--- src/rtl/redmule_job_sched_if.sv ---
// Bundle between the cluster cores / accelerator environment (master) and the
// RedMulE job scheduler (slave): request handshake, completion events, accelerator control.
interface redmule_job_sched_if #(
  parameter int N_REQ = 4,
  parameter int CFG_W = 32
);
  localparam int IDX_W = $clog2(N_REQ);

  logic [N_REQ-1:0]            req_valid;
  logic [N_REQ-1:0][CFG_W-1:0] req_cfg;
  logic [N_REQ-1:0]            req_ready;
  logic [N_REQ-1:0]            done_evt;
  logic                        acc_clk_en;
  logic                        acc_start;
  logic [CFG_W-1:0]            acc_cfg;
  logic                        acc_done;
  logic [IDX_W-1:0]            owner;
  logic                        busy;
  logic                        err;

  modport master (
    output req_valid, req_cfg, acc_done,
    input  req_ready, done_evt, acc_clk_en, acc_start, acc_cfg, owner, busy, err
  );

  modport slave (
    input  req_valid, req_cfg, acc_done,
    output req_ready, done_evt, acc_clk_en, acc_start, acc_cfg, owner, busy, err
  );
endinterface

--- src/rtl/redmule_job_sched.sv ---
// Round-robin job scheduler sharing one clock-gated RedMulE among N_REQ cores:
// grants a job, wakes the accelerator clock, pulses start, and routes completion back.
module redmule_job_sched #(
  parameter int N_REQ       = 4,
  parameter int CFG_W       = 32,
  parameter int WAKE_CYCLES = 2,
  parameter int IDLE_CYCLES = 8
) (
  input logic                clk_i,
  input logic                rst_ni,
  redmule_job_sched_if.slave bus
);
  localparam int IDX_W  = $clog2(N_REQ);
  localparam int WAKE_W = (WAKE_CYCLES > 1) ? $clog2(WAKE_CYCLES) : 1;
  localparam int IDLE_W = (IDLE_CYCLES > 0) ? $clog2(IDLE_CYCLES + 1) : 1;

  typedef enum logic [2:0] {
    IDLE,
    WAKE,
    ISSUE,
    RUN,
    COMPLETE
  } state_e;

  state_e             state_q, state_d;
  logic [WAKE_W-1:0]  wake_cnt_q, wake_cnt_d;
  logic [IDLE_W-1:0]  idle_cnt_q, idle_cnt_d;
  logic               clk_en_q, clk_en_d;
  logic [CFG_W-1:0]   cfg_q, cfg_d;
  logic [IDX_W-1:0]   owner_q, owner_d;
  logic [IDX_W-1:0]   last_owner_q, last_owner_d;
  logic               err_q, err_d;

  logic               gnt_found;
  logic [IDX_W-1:0]   gnt_idx;
  logic               found_hi;
  logic [IDX_W-1:0]   idx_hi;
  logic [IDX_W-1:0]   idx_any;

  // Round-robin: lowest requester above last_owner wins, else wrap to the lowest overall.
  // Descending scan so the final assignment is the lowest matching index.
  always_comb begin
    gnt_found = 1'b0;
    found_hi  = 1'b0;
    idx_hi    = '0;
    idx_any   = '0;
    for (int i = N_REQ - 1; i >= 0; i--) begin
      if (bus.req_valid[i]) begin
        gnt_found = 1'b1;
        idx_any   = IDX_W'(i);
        if (IDX_W'(i) > last_owner_q) begin
          found_hi = 1'b1;
          idx_hi   = IDX_W'(i);
        end
      end
    end
    gnt_idx = found_hi ? idx_hi : idx_any;
  end

  always_comb begin
    // NOTE: every signal gets a default before any branch, so no path can infer a latch.
    state_d      = state_q;
    wake_cnt_d   = wake_cnt_q;
    idle_cnt_d   = idle_cnt_q;
    clk_en_d     = clk_en_q;
    cfg_d        = cfg_q;
    owner_d      = owner_q;
    last_owner_d = last_owner_q;
    err_d        = err_q | (bus.acc_done && (state_q != RUN));

    unique case (state_q)
      IDLE: begin
        if (gnt_found) begin
          cfg_d        = bus.req_cfg[gnt_idx];
          owner_d      = gnt_idx;
          last_owner_d = gnt_idx;
          clk_en_d     = 1'b1;
          wake_cnt_d   = WAKE_W'(WAKE_CYCLES - 1);
          state_d      = clk_en_q ? ISSUE : WAKE;
        end else if (clk_en_q) begin
          if (idle_cnt_q == '0) clk_en_d = 1'b0;
          else                  idle_cnt_d = idle_cnt_q - IDLE_W'(1);
        end
      end
      WAKE: begin
        if (wake_cnt_q == '0) state_d = ISSUE;
        else                  wake_cnt_d = wake_cnt_q - WAKE_W'(1);
      end
      ISSUE: state_d = RUN;
      RUN: begin
        if (bus.acc_done) state_d = COMPLETE;
      end
      COMPLETE: begin
        state_d    = IDLE;
        idle_cnt_d = IDLE_W'(IDLE_CYCLES);
      end
      default: state_d = IDLE;
    endcase
  end

  always_ff @(posedge clk_i or negedge rst_ni) begin
    if (!rst_ni) begin
      state_q      <= IDLE;
      wake_cnt_q   <= '0;
      idle_cnt_q   <= '0;
      clk_en_q     <= 1'b0;
      cfg_q        <= '0;
      owner_q      <= '0;
      last_owner_q <= IDX_W'(N_REQ - 1);
      err_q        <= 1'b0;
    end else begin
      // NOTE: non-blocking so every register samples the pre-edge value of the others.
      state_q      <= state_d;
      wake_cnt_q   <= wake_cnt_d;
      idle_cnt_q   <= idle_cnt_d;
      clk_en_q     <= clk_en_d;
      cfg_q        <= cfg_d;
      owner_q      <= owner_d;
      last_owner_q <= last_owner_d;
      err_q        <= err_d;
    end
  end

  always_comb begin
    bus.req_ready = '0;
    bus.done_evt  = '0;
    if (state_q == IDLE && gnt_found) bus.req_ready[gnt_idx] = 1'b1;
    if (state_q == COMPLETE)          bus.done_evt[owner_q]  = 1'b1;
  end

  assign bus.acc_clk_en = clk_en_q;
  assign bus.acc_start  = (state_q == ISSUE);
  assign bus.acc_cfg    = cfg_q;
  assign bus.owner      = owner_q;
  assign bus.busy       = (state_q != IDLE);
  assign bus.err        = err_q;

endmodule

--- src/flat_wrapper.sv ---
// flat-port wrapper written by rule: the top's interface ports become plain ports
module redmule_job_sched_flat 
#(
  parameter int N_REQ       = 4,
  parameter int CFG_W       = 32,
  parameter int WAKE_CYCLES = 2,
  parameter int IDLE_CYCLES = 8
)
  (clk_i, rst_ni, bus_req_valid, bus_req_cfg, bus_acc_done, bus_req_ready, bus_done_evt, bus_acc_clk_en, bus_acc_start, bus_acc_cfg, bus_owner, bus_busy, bus_err);
  redmule_job_sched_if #(.N_REQ(N_REQ), .CFG_W(CFG_W)) bus_i ();
  input logic clk_i;
  input logic rst_ni;
  input wire logic [$bits(bus_i.req_valid)-1:0] bus_req_valid;
  input wire logic [$bits(bus_i.req_cfg)-1:0] bus_req_cfg;
  input wire logic [$bits(bus_i.acc_done)-1:0] bus_acc_done;
  output wire logic [$bits(bus_i.req_ready)-1:0] bus_req_ready;
  output wire logic [$bits(bus_i.done_evt)-1:0] bus_done_evt;
  output wire logic [$bits(bus_i.acc_clk_en)-1:0] bus_acc_clk_en;
  output wire logic [$bits(bus_i.acc_start)-1:0] bus_acc_start;
  output wire logic [$bits(bus_i.acc_cfg)-1:0] bus_acc_cfg;
  output wire logic [$bits(bus_i.owner)-1:0] bus_owner;
  output wire logic [$bits(bus_i.busy)-1:0] bus_busy;
  output wire logic [$bits(bus_i.err)-1:0] bus_err;
  assign bus_i.req_valid = bus_req_valid;
  assign bus_i.req_cfg = bus_req_cfg;
  assign bus_i.acc_done = bus_acc_done;
  assign bus_req_ready = bus_i.req_ready;
  assign bus_done_evt = bus_i.done_evt;
  assign bus_acc_clk_en = bus_i.acc_clk_en;
  assign bus_acc_start = bus_i.acc_start;
  assign bus_acc_cfg = bus_i.acc_cfg;
  assign bus_owner = bus_i.owner;
  assign bus_busy = bus_i.busy;
  assign bus_err = bus_i.err;
  redmule_job_sched #(.N_REQ(N_REQ), .CFG_W(CFG_W), .WAKE_CYCLES(WAKE_CYCLES), .IDLE_CYCLES(IDLE_CYCLES)) u_core (.clk_i(clk_i), .rst_ni(rst_ni), .bus(bus_i));
endmodule
--- config.mk ---
export PLATFORM = ihp-sg13g2
export DESIGN_NAME = redmule_job_sched_flat
export DESIGN_NICKNAME = d
export VERILOG_FILES = /design/src/rtl/redmule_job_sched_if.sv /design/src/rtl/redmule_job_sched.sv /design/src/flat_wrapper.sv
export SDC_FILE = /design/constraint.sdc
export NUM_CORES = 1
export LEC_CHECK = 0
export BUFFER_PORTS_ARGS = -buffer_cell sg13g2_buf_2
export CAP_MARGIN = 25
export CORE_ASPECT_RATIO = 0.8
export CORE_UTILIZATION = 32
export CTS_CLUSTER_DIAMETER = 50
export DETAILED_ROUTE_END_ITERATION = 10
export PLACE_DENSITY = 0.67
export SYNTH_ARGS = -nofsm -noshare
export SYNTH_HDL_FRONTEND = slang
export SYNTH_SLANG_ARGS = --single-unit
--- constraint.sdc ---
create_clock -name clk_i -period 3.45 [get_ports clk_i]
set_clock_uncertainty 0.2 [all_clocks]
set_input_delay 0.5175 -clock clk_i [delete_from_list [all_inputs] [get_ports clk_i]]
set_output_delay 0.5175 -clock clk_i [all_outputs]
set_load 0.05 [all_outputs]
# --- Word-level counts from Yosys, hierarchy flattened ---
# Index checks and enable logic that the tools add are counted.
word_totals:
  wordCells: 86
  mem_count: 0
  ff_bits: 46
  mem_bits_ro: 0
  ram_bits: 0
  inputBits: 135
  output_inout_bits: 46
  latchBits: 0
classes:
  n_addsub: 2
  n_bitwise: 1
  magnitude_cmp: 7
  n_mul: 0
  mux: 44
  n_reduce_logical: 13
  n_shift: 0
  div_mod_pow: 0
  n_eq_ne: 11
op_table:
  columns: ["op", "count"]
  rows:
  - ["32-bit binary-select mux with 2-bit select", 1]
  - ["32-bit two-way mux", 1]
  - ["2-bit two-way mux", 12]
  - ["4-bit two-way mux", 5]
  - ["1-bit two-way mux", 17]
  - ["3-bit one-hot mux with 4 select lines", 1]
  - ["3-bit two-way mux", 3]
  - ["2-bit inequality test (second input constant)", 4]
  - ["4-bit one-hot mux with 2 select lines", 1]
  - ["3-bit by 2-bit == test with 1-bit output (second input constant)", 2]
  - ["2-bit by 3-bit less-than comparator with 1-bit output (second input constant)", 2]
  - ["1-bit demux with 2-bit select", 2]
  - ["2-bit by 1-bit >= comparator with 1-bit output (second input constant)", 2]
  - ["2-bit greater-than comparator (first input constant)", 2]
  - ["1-bit logical AND", 4]
  - ["4-bit logical NOT", 1]
  - ["2-bit by 1-bit inequality test with 1-bit output (second input constant)", 2]
  - ["2-bit AND reduction", 2]
  - ["4-bit AND reduction", 1]
  - ["2-bit nonzero test", 2]
  - ["4-bit by 1-bit subtractor with 4-bit output (second input constant)", 1]
  - ["3-bit by 1-bit == test with 1-bit output (second input constant)", 1]
  - ["3-bit == test (second input constant)", 1]
  - ["3-bit logical NOT", 1]
  - ["7 further kinds", 7]

# --- Logic depth before layout (Yosys ltp) ---
# Gate-level depths: netlist of the first run.
logic_depth:
  word_depth: 13
  depth_mapped: 8
  ltp_nobuf: 5

# --- Least setup slack after synthesis of the first run ---
# Ideal clock, no wire load.
synth_path:
  path_type: "input-to-output"
  start: "input port bus_req_valid[2]"
  end: "output port bus_req_ready[0]"
  t_arrival_ns: 1.325
  cell_stages: 6
  required_ns: 2.732
  path_slack_ns: 1.408
  n_path_buf: 1
  cell_sequence: "buf_8 > inv_1 > o21ai_1 > a221oi_1 > nor3_2 > nor2b_1"
synth_via:
  elab_chain_len: 9
  elab_cells_between_ends: 20
  cone_classes: "order compare: 2; mux: 16; reduce/logical: 2"
synth_lines:
  columns: ["item", "line_no", "source"]
  rows:
  - ["start: declaration", "flat_wrapper.sv:13", "input wire logic [$bits(bus_i.req_valid)-1:0] bus_req_valid;"]
  - ["2-bit two-way mux / 1-bit two-way mux (equally long branches)", "redmule_job_sched.sv:48", "if (bus.req_valid[i]) begin"]
  - ["2-bit two-way mux, or another cell as far along", "redmule_job_sched.sv:48", null]
  - ["2-bit two-way mux / 1-bit two-way mux (equally long branches)", "redmule_job_sched.sv:48", null]
  - ["2-bit two-way mux", "redmule_job_sched.sv:57", "gnt_idx = found_hi ? idx_hi : idx_any;"]
  - ["2-bit by 3-bit less-than comparator with 1-bit output (not written as such) / 2-bit by 1-bit >= comparator with 1-bit output (equally long branches)", "redmule_job_sched.sv:127", "if (state_q == IDLE && gnt_found) bus.req_ready[gnt_idx] = 1'b1;"]
  - ["1-bit logical AND (not written as such)", "redmule_job_sched.sv:127", null]
  - ["1-bit two-way mux (not written as such)", "redmule_job_sched.sv:127", null]
  - ["1-bit demux with 2-bit select", "redmule_job_sched.sv:127", null]
  - ["4-bit two-way mux (*)", "redmule_job_sched.sv:127", null]
  - ["end: declaration", "flat_wrapper.sv:16", "output wire logic [$bits(bus_i.req_ready)-1:0] bus_req_ready;"]
# Every way passes the cells marked *; elsewhere a longest branch is shown, timed or not.

# --- Final worst setup path of the first run ---
# Ends and elaborated chain as after synthesis.

==> results of run 1 <==
stage by stage:
stage / total power (W) / std cells / hold slack, ns / utilization [%]
2_1_floorplan: 0.002004 / 359 / 0.07644 / -
3_3_place_gp: 0.002352 / 553 / 0.07360 / 43.95
3_5_place_dp: 0.002375 / 553 / 0.08153 / 43.95
4_1_cts: 0.002720 / 564 / 0.08951 / 45.37
5_1_grt: 0.002853 / 564 / 0.09787 / 45.37
6_report: 0.002701 / 564 / 0.08535 / 45.37
cell type report:
cell class	count	area (um^2)	share of cell area, %
clock inverters	2	10.89	0.1535
flip-flops and latches	46	2253	31.78
repair buffers	225	1960	27.64
clock buffers	9	212.3	2.994
multi-input cells	243	2442	34.44
inverters	39	212.3	2.994
worst min-delay path by stage:
stage | start | end | slack [ns] | cells after the start
CTS | u_core.bus.err$_DFF_PN0_ | u_core.bus.err$_DFF_PN0_ | 0.09 | 1
global route | u_core.bus.err$_DFF_PN0_ | u_core.bus.err$_DFF_PN0_ | 0.1 | 1
finish | u_core.bus.err$_DFF_PN0_ | u_core.bus.err$_DFF_PN0_ | 0.09 | 1
detailed placement | u_core.bus.err$_DFF_PN0_ | u_core.bus.err$_DFF_PN0_ | 0.08 | 1
global placement | u_core.bus.err$_DFF_PN0_ | u_core.bus.err$_DFF_PN0_ | 0.07 | 1
floorplan | u_core.idle_cnt_q[3]$_DFFE_PN0P_ | u_core.idle_cnt_q[3]$_DFFE_PN0P_ | 0.08 | 2
cell families (layout without fill, tap and decap cells):
group | after synthesis | after routing | synth area share (%)
buf+inv | 70 | 275 | 10.36
compound gates | 119 | 119 | 25.75
xor+xnor | 3 | 3 | 0.8315
simple gates | 121 | 121 | 20.03
flops | 46 | 46 | 43.03
cell usage after synthesis, types with 2 or more instances:
cell type  count  area share (%)
nor2_1        13             1.8
buf_4          5             1.4
buf_1         12             1.7
a21o_1         4            0.97
dfrbpq_1      46              43
a221oi_1      35             9.7
nand2_1       43             6.0
a22oi_1       33             6.8
nor3_2         2            0.62
nand2b_1       4            0.69
nand3_1        2            0.35
inv_1         39             4.1
or2_1          2            0.35
xnor2_1        2            0.55
and2_1         4            0.69
nor3_1        36             6.2
buf_2         11             1.9
nor2b_1        5            0.87
o21ai_1        8             1.4
buf_8          3             1.4
a21oi_1       38             6.6
nor2_2         3            0.62
registers in the layout (all words and copies together), names as in the netlist:
register               cells
u_core.bus.owner           2
u_core.last_owner_q        2
u_core.bus.err             1
u_core.bus.acc_cfg        32
u_core.state_q             3
u_core.wake_cnt_q          1
u_core.bus.acc_clk_en      1
u_core.idle_cnt_q          4
metal layers:
layer	routed length [um]	up-vias	global-route usage [%]
Metal1	-	1739	-
Metal2	8117	1552	18.80
Metal3	7828	69	13.63
Metal4	397	0	0
Metal5	0	-	0
worst register-to-register path: stages (launching register included):
cell and delay [ns]:
dfrbpq_1 0.25, nor2_2 0.11, nand2b_2 0.07, nand2b_1 0.10, buf_1 0.19, buf_1 0.19
buf_1 0.17, buf_1 0.17, buf_1 0.19, a21oi_1 0.06, a22oi_1 0.09
report_power, final:
group | total [W] | switching, W | internal [W]
Combinational | 0.00120 | 0.000810 | 0.000391
Clock | 0.000336 | 0.000142 | 0.000194
Sequential | 0.00116 | 0.000104 | 0.00106
==> results.yml, run 1 <==
run_status:
  status: "finished, final reports clean"
detailed_routing:
  antenna_left: 0
  routedWlPerCell_um: 28.98
  vias: 3360
  drt-pass1-iter-count: 4
  viasPerCell: 5.957
  drtIter0Drc: 231
  drc: 0
  wl_um: 16340
floorplanning:
  rows: 29
  start_util_pct: 33.52
  ioPinCount: 181
  coreArea_mm2: 0.01563
  taps: 0
  dieArea_mm2: 0.02661
  die_width_um: 178.0
  die_h_um: 149.4
cts:
  cts_buffers: 9
  h-tree-depth: 3
  cts_setup_buffers: 0
  cts_buffer_depth: 2
  cts_tree: "built"
  clkTransAtPathRegs_ns: 0.03
  holdBufCountCts: 0
  cts.sinks: 46
  cts_resized: 0
  root_buffer: "buf_8"
  clk_latency_ns: 0.17
finish:
  n_antenna_cell: 0
  fill_cells: 997
  final_common_cell: "buf_2"
  fin_area_mm2: 0.007091
  layout.nets: 699
  drive_gt1_share_pct: 35.11
  synthToLayoutAreaGrowth_pct: 35.37
  layout_common_cells: "buf_2 (180), dfrbpq_1 (46), buf_1 (45), nand2_1 (43), inv_1 (41)"
placement:
  place_ws_ns: 1.077
  dp_hpwl_um: 13710
  placed_area_mm2: 0.006868
  io_buffers: 180
  place_congestion: 0.5437
worst_setup_path:
  r2r-start: "u_core.state_q[0]$_DFFE_PN0P_"
  critPathKind: "in -> out"
  r2r_slack_ns: 1.53
  crit_end: "bus_req_ready[0]"
  cp_top_family: "buffers and inverters"
  crit_required_ns: 2.73
  cpMaxStageDelayCell: "buf_1"
  cp.arrival_ns: 1.58
  worstReg2RegEnd: "u_core.bus.acc_cfg[19]$_DFFE_PN0P_"
  critPathLaunch: "bus_req_valid[2]"
  worstSetupEndpointType: "output pin"
  crit_buf_inv: 4
  cp_num_cells: 7
  critPathLaunchType: "primary input"
  rr_worst_depth: 10
  cpPeakStageDelay_ns: 0.21
  cp_max_fo: 8
  crit_chain: "buf_2 -> buf_1 -> buf_1 -> a221oi_1 -> nor3_2 -> nor2b_1 -> buf_2"
global_route:
  antenna_found_initial: 0
  grt_pass1_wl_um: 23690
  grt.total_usage_pct: 7.980
  overflow: 0
  grt_max_degree: 9
  grt_pass1_vias: 3482
timing:
  fmax_mhz: 434.8
  tns_ns: 0
  fin_crit_ns: 2.300
  period_share_pct: 66.67
  drv_fanout: 0
  setup_violations: 0
  hold_violations: 0
  rsz0062_at_grt: "no"
  slew_viol_final: 0
  worst_slack_ns: 1.150
  tightestPinTransition_ns: 0.3154
  max_slew_margin_pct: 87.42
synthesis:
  synth_ff_type: "dfrbpq_1"
  yosys_warnings: 1
  synth-seq-area-share_pct: 43.03
  syn_nets: 494
  synth_cells: 359
  ys_ff_latch: 46
  synth_cell_types: 31
  syn-cell-area_mm2: 0.005238
  syn_avg_cell_area_um2: 14.59
power_and_ir_drop:
  cellPowerDensity_mw_per_mm2: 380.9
  p_leak_nw: 570.2
  ir_drop_v: 0.009891
job:
  maxCapViolCount: 0
min_path:
  hold_path_class: "reg -> reg"
Power figures use the tool's default switching activity.
==> run 2, diff against run 1 <==
- clock period: 3.45 -> 2.2 ns (I/O delays scaled with it)
==> run 2 against run 1 <==
- global-route usage increased by 0.060 points
- sequential cell count unchanged
- wire length increased by 0.26%
- die area unchanged
- combinational power increased by 58%
- final area increased by 0.59%
- total power increased by 57%
- non-clock buffer count increased by 5
- sequential share of layout area decreased by 0.19 points
- highest routed layer unchanged
- critical path depth unchanged
- sequential power increased by 58%
==> results.yml, run 2 (same netlist as run 1, synthesis figures left out) <==
job:
  maxCapViolCount: 0
detailed_routing:
  drc: 0
  antenna_left: 0
  wl_um: 16390
  vias: 3375
  drtIter0Drc: 273
  viasPerCell: 5.931
  routedWlPerCell_um: 28.80
  drt-pass1-iter-count: 4
worst_setup_path:
  r2r_slack_ns: 0.47
  rr_worst_depth: 6
  cp_max_fo: 7
  crit_chain: "buf_1 -> nand2b_1 -> o21ai_1 -> a221oi_1 -> nor3_2 -> nor2b_1 -> buf_2"
  r2r-start: "u_core.last_owner_q[1]$_DFFE_PN1P_"
  critPathLaunch: "u_core.last_owner_q[1]$_DFFE_PN1P_"
  critPathKind: "reg -> out"
  cpMaxStageDelayCell: "a221oi_1"
  crit_required_ns: 1.67
  cp.arrival_ns: 1.35
  worstSetupEndpointType: "output pin"
  worstReg2RegEnd: "u_core.bus.acc_cfg[9]$_DFFE_PN0P_"
  crit_end: "bus_req_ready[0]"
  critPathLaunchType: "flip-flop"
  cpPeakStageDelay_ns: 0.26
global_route:
  grt_pass1_wl_um: 24030
  overflow: 0
  grt_max_degree: 9
  grt.total_usage_pct: 8.040
  grt_pass1_vias: 3539
  antenna_found_initial: 0
placement:
  place_congestion: 0.5584
  dp_hpwl_um: 13790
  io_buffers: 180
timing:
  fin_crit_ns: 1.884
  tns_ns: 0
  slew_viol_final: 0
  setup_violations: 0
  tightestPinTransition_ns: 0.4568
  hold_violations: 0
  drv_fanout: 0
  period_share_pct: 85.64
  max_slew_margin_pct: 81.78
  rsz0062_at_grt: "no"
  fmax_mhz: 530.8
floorplanning:
  coreArea_mm2: 0.01563
  rows: 29
  start_util_pct: 33.52
  ioPinCount: 181
  dieArea_mm2: 0.02661
  die_h_um: 149.4
  taps: 0
  die_width_um: 178.0
finish:
  n_antenna_cell: 0
  drive_gt1_share_pct: 35.33
  synthToLayoutAreaGrowth_pct: 36.16
  layout_common_cells: "buf_2 (183), buf_1 (47), dfrbpq_1 (46), nand2_1 (43), inv_1 (41)"
  largest_reg_flops: 32
  final_common_cell: "buf_2"
  layout.nets: 704
cts:
  root_buffer: "buf_8"
  holdBufCountCts: 0
  cts_resized: 0
  cts_buffer_depth: 2
  clkTransAtPathRegs_ns: 0.03
  clk_latency_ns: 0.18
  cts_setup_buffers: 0
  cts_buffers: 9
  h-tree-depth: 3
  cts.sinks: 46
  cts_tree: "built"
run_status:
  status: "finished, final reports clean"
power_and_ir_drop:
  ir_drop_v: 0.007718
  finalPower_w: 0.004252
  p_leak_nw: 567.4
  cellPowerDensity_mw_per_mm2: 596.1
min_path:
  hp-start: "u_core.bus.err$_DFF_PN0_"
  hold_path_class: "reg -> reg"
==> run 2: cell types whose count changed in the layout (fill, tap and decap cells not counted) <==
cell and change:
buf_2 +3, buf_1 +2
==> run 2: worst min-delay path by stage <==
stage                                       endpoint  cells after the start
floorplan           u_core.idle_cnt_q[3]$_DFFE_PN0P_                      2
global placement            u_core.bus.err$_DFF_PN0_                      1
detailed placement          u_core.bus.err$_DFF_PN0_                      1
CTS                         u_core.bus.err$_DFF_PN0_                      1
global route                u_core.bus.err$_DFF_PN0_                      1
finish                      u_core.bus.err$_DFF_PN0_                      1
==> run 2: cell type report <==
class                      instances  area [um^2]
clock buffer                       9        212.3
inverter                          39        212.3
clock inverter                     2        10.89
sequential                        46         2253
multi-input combinational        243         2442
timing repair buffer             230         2001
fill                             994         8495
==> run 2: per-layer routing <==
| metal | routed length, um | GRT usage [%] |
|---|---|---|
| Metal4 | 414 | 0 |
| Metal5 | 0 | 0 |
| Metal2 | 8493 | 19.71 |
| Metal3 | 7477 | 13.15 |
==> run 2: per-stage QoR <==
stage,instance area (um^2),std cells,utilization (%),setup slack (ns),hold slack [ns]
2_1_floorplan,5238,359,-,0.4498,0.07644
3_3_place_gp,6909,558,44.21,0.4076,0.07414
3_5_place_dp,6909,558,44.21,0.3573,0.08014
4_1_cts,7132,569,45.64,0.2873,0.09162
5_1_grt,7132,569,45.64,0.1768,0.1006
6_report,7132,569,45.64,0.3159,0.08659
==> run 2: worst max-delay path, delay by kind of cell, from the launching register on <==
family | cells | cell delay, ns
simple gates | 3 | 0.33
compound gates | 2 | 0.32
flops | 1 | 0.23
buf+inv | 2 | 0.30
==> run 2: power by group <==
group,switching (W),total (W),internal (W)
combinational,0.00127,0.00190,0.000624
sequential,0.000164,0.00183,0.00166
clock,0.000225,0.000530,0.000304
total,0.00166,0.00425,0.00259
==> run 3, diff against run 2 <==
- CORE_UTILIZATION: 32 -> 41
- PLACE_DENSITY: 0.67 -> 0.81
==> run 3 against run 2 <==
- worst setup slack got worse by 0.13 ns
- global-route usage increased by 1.8 points
- count of clock-buffer cells in the layout unchanged
- clock power decreased by 35%
- critical path type unchanged
- largest power group unchanged
==> results.yml, run 3 (same netlist as run 1, synthesis figures left out) <==
run_status:
  status: "finished, final reports clean"
detailed_routing:
  drc: 0
  viasPerCell: 6.033
  drtIter0Drc: 235
  wl_um: 16420
  vias: 3433
  antenna_left: 0
  routedWlPerCell_um: 28.86
  drt-pass1-iter-count: 4
timing:
  fin_crit_ns: 2.018
  max_slew_margin_pct: 86.76
  fmax_mhz: 495.6
  tns_ns: 0
  rsz0062_at_grt: "no"
  hold_violations: 0
  period_share_pct: 91.71
  setup_violations: 0
  drv_fanout: 0
  slew_viol_final: 0
  tightestPinTransition_ns: 0.3321
worst_setup_path:
  cpMaxStageDelayCell: "a221oi_1"
  critPathLaunchType: "flip-flop"
  worstSetupEndpointType: "output pin"
  crit_required_ns: 1.67
  critPathKind: "reg -> out"
  crit_chain: "buf_1 -> nand2b_1 -> o21ai_1 -> a221oi_1 -> nor3_2 -> nor2b_1 -> buf_2"
  cp.arrival_ns: 1.49
  cp_max_fo: 8
  cpPeakStageDelay_ns: 0.30
finish:
  fin_area_mm2: 0.007051
  stdcell_count: 569
  n_antenna_cell: 0
  layout.nets: 704
  layout_common_cells: "buf_2 (183), buf_1 (47), dfrbpq_1 (46), nand2_1 (43), inv_1 (41)"
  final_common_cell: "buf_2"
  synthToLayoutAreaGrowth_pct: 34.60
  largest_reg_flops: 32
  drive_gt1_share_pct: 35.33
cts:
  cts_setup_buffers: 0
  cts_buffer_depth: 2
  cts_buffers: 9
  h-tree-depth: 3
  cts_tree: "built"
  cts_resized: 0
  holdBufCountCts: 0
  cts.sinks: 46
  clkTransAtPathRegs_ns: 0.05
  root_buffer: "buf_4"
  clk_latency_ns: 0.23
placement:
  placed_cells: 558
  place_congestion: 0.5865
  dp_hpwl_um: 14000
  io_buffers: 180
  placed_area_mm2: 0.006909
floorplanning:
  ioPinCount: 181
  taps: 0
  die_h_um: 136.1
  die_width_um: 161.4
  rows: 26
  start_util_pct: 42.38
  dieArea_mm2: 0.02196
  coreArea_mm2: 0.01236
global_route:
  grt_pass1_wl_um: 24150
  grt_max_degree: 9
  overflow: 0
  antenna_found_initial: 0
  grt_pass1_vias: 3489
  grt.total_usage_pct: 9.845
power_and_ir_drop:
  cellPowerDensity_mw_per_mm2: 579.7
  p_leak_nw: 369.6
  ir_drop_v: 0.01096
job:
  maxCapViolCount: 0
min_path:
  hold_path_class: "in -> reg"
==> run 3: critical path, delay by kind of cell, from the launching register on <==
kind | cells | cell delay, ns
flops | 1 | 0.26
buf+inv | 2 | 0.30
compound gates | 2 | 0.36
simple gates | 3 | 0.34
==> run 3: worst paths after layout <==
| check | start | cells past startpoint | slack (ns) | to |
|---|---|---|---|---|
| min | bus_acc_done | 2 | 0.07 | u_core.state_q[2]$_DFFE_PN0P_ |
| max | u_core.last_owner_q[1]$_DFFE_PN1P_ | 7 | 0.18 | bus_req_ready[0] |
| min in group asynchronous | rst_ni | 1 | 0.16 | u_core.bus.acc_cfg[18]$_DFFE_PN0P_ |
| max reg2reg | u_core.state_q[0]$_DFFE_PN0P_ | 8 | 0.52 | u_core.bus.acc_cfg[20]$_DFFE_PN0P_ |
| min reg2reg | u_core.bus.err$_DFF_PN0_ | 1 | 0.08 | u_core.bus.err$_DFF_PN0_ |
| max in group asynchronous | rst_ni | 3 | 1.08 | u_core.bus.err$_DFF_PN0_ |
==> run 3: area by class of cell <==
type / instances / area [um^2]
Clock buffer: 9 / 130.6
Clock inverter: 2 / 10.89
Fill cell: 711 / 5309
Inverter: 39 / 212.3
Multi-Input combinational cell: 243 / 2442
Sequential cell: 46 / 2253
Timing Repair Buffer: 230 / 2001
==> run 3: routing by layer <==
metal | wire length, um | vias up | GRT usage (%) | share of wire (%)
Metal1 | - | 1750 | - | -
Metal2 | 8672 | 1586 | 24.89 | 53
Metal3 | 7254 | 97 | 15.65 | 44
Metal4 | 491 | 0 | 0.1078 | 3.0
Metal5 | 0 | - | 0 | 0
==> run 3: report_power, final <==
part	internal [W]	switching [W]
clock	0.000153	0.000193
combinational	0.000626	0.00129
sequential	0.00166	0.000165
==> run 3: through the flow <==
step | worst slack, ns | hold WS (ns) | utilization, % | total power [W]
CTS | 0.1588 | 0.06325 | 57.05 | 0.004093
global route | 0.04218 | 0.05821 | 57.05 | 0.004319
floorplan | 0.4498 | 0.07644 | - | 0.003143
finish | 0.1823 | 0.07258 | 57.05 | 0.004087
global placement | 0.3898 | 0.07179 | 55.90 | 0.003690
detailed placement | 0.3324 | 0.07611 | 55.90 | 0.003752
